[config.mk]
export PLATFORM = ihp-sg13g2
export DESIGN_NAME = fetch_queue_flat
export DESIGN_NICKNAME = d
export VERILOG_FILES = /design/src/rtl/fetch_queue_if.sv /design/src/rtl/fetch_queue.sv /design/src/flat_wrapper.sv
export SDC_FILE = /design/constraint.sdc
export NUM_CORES = 1
export LEC_CHECK = 0
export BUFFER_PORTS_ARGS = -buffer_cell sg13g2_buf_1
export CORE_MARGIN = 20
export CORE_UTILIZATION = 45
export DETAILED_ROUTE_END_ITERATION = 6
export GPL_TIMING_DRIVEN = 0
export PLACE_DENSITY_LB_ADDON = 0.1
export SLEW_MARGIN = 10
export SYNTH_ARGS = -nofsm -noshare
export SYNTH_HDL_FRONTEND = slang
export SYNTH_SLANG_ARGS = --single-unit
[constraint.sdc]
create_clock -name clk -period 1.3 [get_ports clk]
set_input_delay 0.13 -clock clk [delete_from_list [all_inputs] [get_ports clk]]
set_output_delay 0.13 -clock clk [all_outputs]
set_load 0.01 [all_outputs]
[src/rtl/fetch_queue_if.sv]
// Fetch queue bus: write stream from the fetch controller, back-pressure,
// flush, and the valid/ready decode-side read port with status.
//   master : fetch controller / decode side (drives write, flush, dec_ready)
//   slave  : fetch_queue (drives stop_fetch, dec_*, count, overflow)
interface fetch_queue_if #(
  parameter int unsigned DEPTH = 8
);
  localparam int unsigned CNT_W = $clog2(DEPTH) + 1;

  logic             write_fifo;
  logic [127:0]     fetch_instr_pc;
  logic             flush;
  logic             stop_fetch;
  logic             dec_ready;
  logic             dec_valid;
  logic [31:0]      dec_instr0;
  logic [31:0]      dec_pc0;
  logic [31:0]      dec_instr1;
  logic [31:0]      dec_pc1;
  logic [CNT_W-1:0] count;
  logic             overflow;

  modport master (
    output write_fifo, fetch_instr_pc, flush, dec_ready,
    input  stop_fetch, dec_valid, dec_instr0, dec_pc0, dec_instr1, dec_pc1,
           count, overflow
  );

  modport slave (
    input  write_fifo, fetch_instr_pc, flush, dec_ready,
    output stop_fetch, dec_valid, dec_instr0, dec_pc0, dec_instr1, dec_pc1,
           count, overflow
  );
endinterface

[src/rtl/fetch_queue.sv]
// Instruction fetch queue between the fetch controller and dual-issue decode.
// Buffers 128-bit packets (two instr/PC pairs) in a first-word-fall-through
// circular buffer, raises stop_fetch near full, flushes on accepted jumps and
// flags dropped writes with a sticky overflow bit.
// Ports:
//   clk, rst : clock, asynchronous active-high reset
//   bus      : fetch_queue_if slave (write stream, flush, stop_fetch,
//              decode valid/ready + head fields, count, overflow)
module fetch_queue #(
  parameter int unsigned DEPTH        = 8,
  parameter int unsigned AFULL_MARGIN = 2
) (
  input  logic         clk,
  input  logic         rst,
  fetch_queue_if.slave bus
);

  localparam int unsigned PTR_W = $clog2(DEPTH);
  localparam int unsigned CNT_W = $clog2(DEPTH) + 1;
  localparam logic [CNT_W-1:0] FULL_CNT  = CNT_W'(DEPTH);
  localparam logic [CNT_W-1:0] AFULL_CNT = CNT_W'(DEPTH - AFULL_MARGIN);

  typedef struct packed {
    logic [31:0] instr1;
    logic [31:0] pc1;
    logic [31:0] instr0;
    logic [31:0] pc0;
  } fetch_pkt_t;

  fetch_pkt_t       mem [DEPTH];
  logic [PTR_W-1:0] wr_ptr;
  logic [PTR_W-1:0] rd_ptr;
  logic [CNT_W-1:0] count_q;
  logic             overflow_q;

  logic             empty;
  logic             full;
  logic             pop;
  logic             push;
  logic             drop;
  fetch_pkt_t       head;

  // Handshake decode; a full queue still accepts a write when decode pops.
  always_comb begin
    empty = (count_q == '0);
    full  = (count_q == FULL_CNT);
    pop   = !empty && bus.dec_ready;
    push  = bus.write_fifo && (!full || pop);
    drop  = bus.write_fifo && full && !pop;
  end

  // Pointer, occupancy and overflow state; flush outranks push/pop.
  always_ff @(posedge clk or posedge rst) begin
    if (rst) begin
      wr_ptr     <= '0;
      rd_ptr     <= '0;
      count_q    <= '0;
      overflow_q <= 1'b0;
    end else if (bus.flush) begin
      wr_ptr  <= '0;
      rd_ptr  <= '0;
      count_q <= '0;
    end else begin
      if (push) wr_ptr <= wr_ptr + PTR_W'(1);
      if (pop)  rd_ptr <= rd_ptr + PTR_W'(1);
      if (push && !pop) begin
        count_q <= count_q + CNT_W'(1);
      end else if (pop && !push) begin
        count_q <= count_q - CNT_W'(1);
      end
      if (drop) overflow_q <= 1'b1;
    end
  end

  // Packet storage, intentionally not reset.
  always_ff @(posedge clk) begin
    if (push && !bus.flush) mem[wr_ptr] <= fetch_pkt_t'(bus.fetch_instr_pc);
  end

  // Head packet falls through to decode.
  assign head           = mem[rd_ptr];
  assign bus.dec_valid  = !empty;
  assign bus.dec_instr0 = head.instr0;
  assign bus.dec_pc0    = head.pc0;
  assign bus.dec_instr1 = head.instr1;
  assign bus.dec_pc1    = head.pc1;

  // Back-pressure decoded from registered occupancy only.
  assign bus.stop_fetch = (count_q >= AFULL_CNT);
  assign bus.count      = count_q;
  assign bus.overflow   = overflow_q;

endmodule

[src/flat_wrapper.sv]
// flat-port wrapper written by rule: the top's interface ports become plain ports
module fetch_queue_flat 
#(
  parameter int unsigned DEPTH        = 8,
  parameter int unsigned AFULL_MARGIN = 2
)
  (clk, rst, bus_write_fifo, bus_fetch_instr_pc, bus_flush, bus_dec_ready, bus_stop_fetch, bus_dec_valid, bus_dec_instr0, bus_dec_pc0, bus_dec_instr1, bus_dec_pc1, bus_count, bus_overflow);
  fetch_queue_if #(.DEPTH(DEPTH)) bus_i ();
  input  logic clk;
  input  logic rst;
  input wire logic [$bits(bus_i.write_fifo)-1:0] bus_write_fifo;
  input wire logic [$bits(bus_i.fetch_instr_pc)-1:0] bus_fetch_instr_pc;
  input wire logic [$bits(bus_i.flush)-1:0] bus_flush;
  input wire logic [$bits(bus_i.dec_ready)-1:0] bus_dec_ready;
  output wire logic [$bits(bus_i.stop_fetch)-1:0] bus_stop_fetch;
  output wire logic [$bits(bus_i.dec_valid)-1:0] bus_dec_valid;
  output wire logic [$bits(bus_i.dec_instr0)-1:0] bus_dec_instr0;
  output wire logic [$bits(bus_i.dec_pc0)-1:0] bus_dec_pc0;
  output wire logic [$bits(bus_i.dec_instr1)-1:0] bus_dec_instr1;
  output wire logic [$bits(bus_i.dec_pc1)-1:0] bus_dec_pc1;
  output wire logic [$bits(bus_i.count)-1:0] bus_count;
  output wire logic [$bits(bus_i.overflow)-1:0] bus_overflow;
  assign bus_i.write_fifo = bus_write_fifo;
  assign bus_i.fetch_instr_pc = bus_fetch_instr_pc;
  assign bus_i.flush = bus_flush;
  assign bus_i.dec_ready = bus_dec_ready;
  assign bus_stop_fetch = bus_i.stop_fetch;
  assign bus_dec_valid = bus_i.dec_valid;
  assign bus_dec_instr0 = bus_i.dec_instr0;
  assign bus_dec_pc0 = bus_i.dec_pc0;
  assign bus_dec_instr1 = bus_i.dec_instr1;
  assign bus_dec_pc1 = bus_i.dec_pc1;
  assign bus_count = bus_i.count;
  assign bus_overflow = bus_i.overflow;
  fetch_queue #(.DEPTH(DEPTH), .AFULL_MARGIN(AFULL_MARGIN)) u_core (.clk(clk), .rst(rst), .bus(bus_i));
endmodule
==> results.sh, run 1 <==
export IMPL_status="finished with violations"
export IMPL_failed_checks="fanout limit, setup timing"
export IMPL_power_leakage_nw=5876
export IMPL_netlist_area_leader_share_pct=57.88
export IMPL_vias_per_cell=5.671
export IMPL_area_growth_synth_to_final_pct=37.17
export IMPL_setup_violations=1073
export IMPL_reg2reg_setup_slack_ns=-0.27
export IMPL_cts_htree_levels=5
export IMPL_drv_slew=0
export IMPL_critPathRequiredTime_ns=1.17
export IMPL_die_area_um2=231600
export IMPL_antenna_cells=0
export IMPL_finalCriticalPeriod_ns=1.701
export IMPL_layout_common_cells="1123 x mux2_1, 1029 x dfrbpq_1, 1024 x tiehi"
export IMPL_antenna_found_initial=2
export IMPL_place_inst=4185
export IMPL_cts_sinks=1035
export IMPL_post_route_util_pct=62.20
export IMPL_drt_pass1_iter_count=4
export IMPL_nWellTaps=0
export IMPL_yosys_top_cells_area="dfrbpq_1 58%, mux2_1 24%, mux4_1 11%"
export IMPL_drv_fanout=1
export IMPL_crit_fanout=8
export IMPL_fillers=8388
export IMPL_slew_limit_headroom_pct=88.30
export IMPL_grt_pass1_vias=30198
export IMPL_ir_drop_v=0.02842
export IMPL_instances_no_fill=4711
export IMPL_setup_slack_ns=-0.4007
export IMPL_wl_metal4_um=1439
export IMPL_crit_start="u_core.rd_ptr[2]"
export IMPL_min_path_type="input pin to register"
export IMPL_finalCritPeriodShare_pct=130.8
export IMPL_r2r_start="u_core.bus.count[2]"
export IMPL_grt_max_degree=17
export IMPL_wl_metal2_um=94260
export IMPL_clock_latency_ns=0.41
export IMPL_cts_buffers=179
export IMPL_rsz0062_at_grt="true"
export IMPL_core_um2=193200
export IMPL_rr_worst_depth=13
export IMPL_regToRegEndpoint="u_core.mem[5][107]"
export IMPL_powerDensity_nw_per_um2=771.8
export IMPL_tns_ns=-179.18
export IMPL_grt_pass1_wl_um=252100
export IMPL_dieWidth_um=481.2
export IMPL_synth_ff_type="dfrbpq_1"
export IMPL_rows=116
export IMPL_vias=26714
export IMPL_worstPathArrival_ns=1.57
export IMPL_ys_seq_area_share_pct=57.88
export IMPL_end_kind="primary output"
export IMPL_grt_usage_pct=9.688
export IMPL_top_layer="Metal5"
export IMPL_syn_avg_cell_area_um2=30.72
export IMPL_ys_ff_latch=1035
export IMPL_tightest_slew_ns=0.2934
export IMPL_final_common_cell="mux2_1"
export IMPL_drt_initial_drc_count=924
export IMPL_synth_area_um2=87610
export IMPL_drc_errors=0
export IMPL_cap_violations=0
export IMPL_synthCells=2852
export IMPL_gp_congestion=0.4879
export IMPL_yosysTopAreaCell="dfrbpq_1"
export IMPL_path_clk_slew_ns=0.03
export IMPL_skew_ns=0.01070
export IMPL_die_height_um=481.2
export IMPL_root_buffer="buf_16"
export IMPL_start_util_pct=45.34
export IMPL_crit_path_start_kind="register"
export IMPL_yosysWarnings=1
export IMPL_cts_tree="built"
export IMPL_crit_end="bus_dec_instr0[21]"
export IMPL_wirelength_um=176100
export IMPL_critPathKind="register to primary output"
export IMPL_overflow=0
export IMPL_wl_per_cell_um=37.38
export IMPL_fmax_mhz=588.0
export IMPL_post_dp_hpwl_um=123400
export IMPL_hold_viol_final=0
export IMPL_final_layout_size_suffix_gt1_share_pct=17.96
export IMPL_io_pins=268
export IMPL_portBuffers=136
export IMPL_synth_cell_type_count=33
export IMPL_dr_wl_metal3_um=80370
export IMPL_dp_worst_setup_slack_ns=-1.067
export IMPL_final_antenna_net_count=0
export IMPL_clk_path_buf_depth=4
export IMPL_num_nets_final=4843
==> final cells by class <==
| cell class | instances | area [µm²] | share of cell area, % |
|---|---|---|---|
| clock buffer | 182 | 8256 | 6.870 |
| inverter | 4 | 25.40 | 0.02114 |
| buffer | 309 | 6624 | 5.512 |
| sequential | 1035 | 50710 | 42.20 |
| multi-input combinational | 1474 | 31440 | 26.16 |
| timing repair buffer | 683 | 15690 | 13.05 |
| tie | 1024 | 7432 | 6.184 |
==> power by group <==
part | internal (mW) | switching, mW
logic | 7.08 | 4.04
registers | 49.7 | 1.60
clock network | 20.4 | 9.99
==> state kept, by name, indices dropped and copies added, names as in the netlist <==
register	count
u_core.mem	1024
u_core.bus.count	4
u_core.rd_ptr	3
u_core.wr_ptr	3
u_core.bus.overflow	1
==> through the flow <==
stage,total power [mW],hold WS [ns],cell area (µm²)
after global routing,95.60,0.03193,120200
after floorplan,58.15,0.2985,95030
final,92.75,0.1481,120200
after global placement,60.92,0.3077,96020
after CTS,93.01,0.003969,118200
after detailed placement,61.20,0.3092,97280
==> how the worst min path moves through the flow <==
stage	cells past startpoint	endpoint	startpoint
2_1_floorplan	1	u_core.mem[4][107]	u_core.mem[4][107]
3_3_place_gp	1	u_core.mem[6][49]	u_core.mem[6][49]
3_5_place_dp	1	u_core.mem[4][33]	u_core.mem[4][33]
4_1_cts	5	u_core.bus.count[1]	bus_dec_ready
5_1_grt	5	u_core.bus.count[0]	bus_dec_ready
6_report	5	u_core.bus.count[1]	bus_dec_ready
==> per-layer routing <==
layer / track usage (%) / vias to the layer above
Metal1: - / 14370
Metal2: 23.03 / 12157
Metal3: 16.31 / 181
Metal4: 0 / 6
Metal5: 0 / -
==> synth_stat cells (3+ instances only) <==
| library cell | count |
|---|---|
| mux2_1 | 1153 |
| dfrbpq_1 | 1035 |
| mux4_1 | 256 |
| buf_1 | 171 |
| buf_8 | 60 |
| buf_16 | 48 |
| buf_2 | 35 |
| buf_4 | 24 |
| nor2_1 | 7 |
| o21ai_1 | 7 |
| nand4_1 | 6 |
| nand2_1 | 5 |
| nor2b_1 | 5 |
| nor3_1 | 4 |
| or2_1 | 4 |
| xor2_1 | 4 |
| a21oi_1 | 3 |
| nand2b_1 | 3 |
| nor4_2 | 3 |
==> worst max-delay path, cell delays in order (launching register included) <==
cell      delay (ns)
dfrbpq_2        0.22
buf_16          0.10
buf_16          0.09
buf_8           0.08
buf_16          0.06
buf_16          0.08
mux4_1          0.22
mux2_2          0.19
buf_8           0.10
==> timing repair <==
action | 4_1_cts | 5_1_grt
gates resized for setup | 1030 | 178
pin swaps | 11 | 12
hold endpoints to repair | 1030 | 0
hold buffers | 132 | 0
endpoints found under the setup margin | 1156 | 1117
setup buffers | 193 | 65
==> cell families after synthesis <==
group | Yosys count | synth area share, %
AOI/OAI and AO/OA | 14 | 0.1636
DFF | 1035 | 57.88
muxes | 1409 | 35.01
buffers and inverters | 342 | 6.306
other | 1 | 0.008284
xor gates and xnor gates | 6 | 0.09941
and+or+nand+nor | 45 | 0.5343
No activity file was read; power rests on OpenSTA's default activity.
==> inputs of run 2 (changes only) <==
==> constraint.sdc (replaced) <==
create_clock -name clk -period 1.38 [get_ports clk]
set_input_delay 0.138 -clock clk [delete_from_list [all_inputs] [get_ports clk]]
set_output_delay 0.138 -clock clk [all_outputs]
set_load 0.01 [all_outputs]
==> run 2 against run 1 <==
Against the previous run: the flow still finishes with violations (fanout limit, setup timing); register-to-register slack better by 0.08 ns; sequential share of layout area fell by 0.36 points; sequential power down 5.8%; combinational power fell by 5%; cell count is 0.51% higher; design area increased by 0.86%; die area did not move; flip-flop and latch count stayed put; first-iteration DRC count decreased by 1.7%; clock-buffer cell count unchanged; critical endpoint is now bus_dec_pc0[26]; largest power group unchanged.
==> results.sh, run 2 (synthesis gave the netlist of run 1 again) <==
export IMPL_post_dp_hpwl_um=123400
export IMPL_num_nets_final=4867
export IMPL_p_int_mw=72.77
export IMPL_tns_ns=-84.81
export IMPL_drt_pass1_iter_count=5
export IMPL_core_um2=193200
export IMPL_final_area_um2=121200
export IMPL_whs_ns=0.1372
export IMPL_nWellTaps=0
export IMPL_rsz0062_at_grt="true"
export IMPL_power_switching_fraction_pct=16.84
export IMPL_finalCritPeriodShare_pct=124.0
export IMPL_final_common_cell="mux2_1"
export IMPL_io_pins=268
export IMPL_area_growth_synth_to_final_pct=38.36
export IMPL_gp_congestion=0.4879
export IMPL_power_leakage_nw=5842
export IMPL_crit_fanout=8
export IMPL_grt_usage_pct=9.479
export IMPL_setup_slack_ns=-0.3311
export IMPL_p_switching_mw=14.74
export IMPL_drv_fanout=1
export IMPL_worstPathArrival_ns=1.57
export IMPL_cts_buffers=179
export IMPL_grt_pass1_vias=29571
export IMPL_portBuffers=136
export IMPL_tightest_slew_ns=0.2905
export IMPL_die_area_um2=231600
export IMPL_p_total_mw=87.51
export IMPL_overflow=0
export IMPL_critPathRequiredTime_ns=1.24
export IMPL_cts_sinks=1035
export IMPL_start_util_pct=45.34
export IMPL_crit_path_start_kind="register"
export IMPL_vias=26704
export IMPL_drc_errors=0
export IMPL_antenna_cells=0
export IMPL_largest_reg_flops=1024
export IMPL_p_clk_share_pct=32.7
export IMPL_end_kind="primary output"
export IMPL_largest_register="u_core.mem"
export IMPL_cts_tree="built"
export IMPL_fmax_mhz=584.4
export IMPL_status="finished with violations"
export IMPL_finalCriticalPeriod_ns=1.711
export IMPL_rows=116
export IMPL_root_buffer="buf_16"
export IMPL_drt_initial_drc_count=908
export IMPL_skew_ns=0.008287
export IMPL_slew_limit_headroom_pct=88.42
export IMPL_wl_per_cell_um=36.93
export IMPL_fillers=8333
export IMPL_final_antenna_net_count=0
export IMPL_hold_viol_final=0
export IMPL_ir_drop_v=0.01456
export IMPL_cap_violations=0
export IMPL_multi_input_area_um2=31430
export IMPL_layout_common_cells="1122 x mux2_1, 1028 x dfrbpq_1, 1024 x tiehi"
export IMPL_dieWidth_um=481.2
export IMPL_vias_per_cell=5.640
export IMPL_seqPwrFrac_pct=55.2
export IMPL_powerDensity_nw_per_um2=722.0
export IMPL_die_height_um=481.2
export IMPL_grt_pass1_wl_um=246500
export IMPL_setup_violations=908
export IMPL_cts_htree_levels=5
export IMPL_failed_checks="fanout limit, setup timing"
export IMPL_area_sequential_um2=50720
export IMPL_final_layout_size_suffix_gt1_share_pct=18.27
export IMPL_antenna_found_initial=2
export IMPL_instances_no_fill=4735
export IMPL_path_clk_slew_ns=0.03
export IMPL_wirelength_um=174800
export IMPL_clock_latency_ns=0.41
export IMPL_dpl_cell_area_um2=97280
export IMPL_grt_max_degree=17
export IMPL_p_comb_share_pct=12.1
export IMPL_place_inst=4185
export IMPL_critPathKind="register to primary output"
export IMPL_clk_path_buf_depth=4
export IMPL_drv_slew=0
export IMPL_min_path_type="input pin to register"
run 2: final timing paths:
path | from | to | slack, ns | cells after the start
worst min-delay path | bus_dec_ready | u_core.bus.count[1] | 0.14 | 5
worst max-delay path | u_core.rd_ptr[2] | bus_dec_pc0[26] | -0.33 | 8
worst min register to register | u_core.mem[5][122] | u_core.mem[5][122] | 0.31 | 1
worst max register to register | u_core.bus.count[1] | u_core.mem[1][19] | -0.19 | 11
min in group asynchronous | rst | u_core.bus.count[3] | 0.41 | 3
max in group asynchronous | rst | u_core.rd_ptr[1] | 0.60 | 4
run 2: final cells by class:
class,count,area share (%)
buffer,310,5.546
tie,1024,6.131
sequential,1035,41.84
inverter,4,0.02096
multi-input combinational,1474,25.93
clock buffer,182,6.811
timing repair buffer,706,13.72
run 2: timing repair:
item	4_1_cts	5_1_grt
resized for setup	646	640
pin swaps	9	10
setup endpoints to repair	1141	1023
hold buffers	132	0
setup buffers	50	220
hold endpoints to repair	1030	0
run 2: layer usage:
layer | routed length (µm) | global-route usage (%) | vias up
Metal2 | 93110 | 22.29 | 12169
Metal1 | - | - | 14405
Metal5 | 28 | 0 | -
Metal3 | 80610 | 16.12 | 126
Metal4 | 1092 | 0.04306 | 4
run 2: power by group through the flow:
stage	Combinational, mW	Sequential [mW]	Clock [mW]
finish	10.6	48.3	28.6
global route	11.5	48.6	30.1
CTS	10.1	48.3	28.9
detailed placement	9.05	48.6	0
global placement	8.84	48.5	0
floorplan	6.75	48.0	0
run 2: worst max-delay path, cell delays in order (launching register included):
cell,delay (ns)
dfrbpq_2,0.22
buf_16,0.10
buf_1,0.09
buf_8,0.08
buf_8,0.07
buf_16,0.08
mux4_1,0.22
mux2_2,0.18
buf_8,0.10
run 2: per-stage QoR:
step / utilization, % / setup slack, ns
2_1_floorplan: - / 0.08739
5_1_grt: 62.73 / -0.5169
3_5_place_dp: 50.35 / -0.9867
4_1_cts: 57.89 / -0.4485
3_3_place_gp: 49.70 / -0.6548
6_report: 62.73 / -0.3311
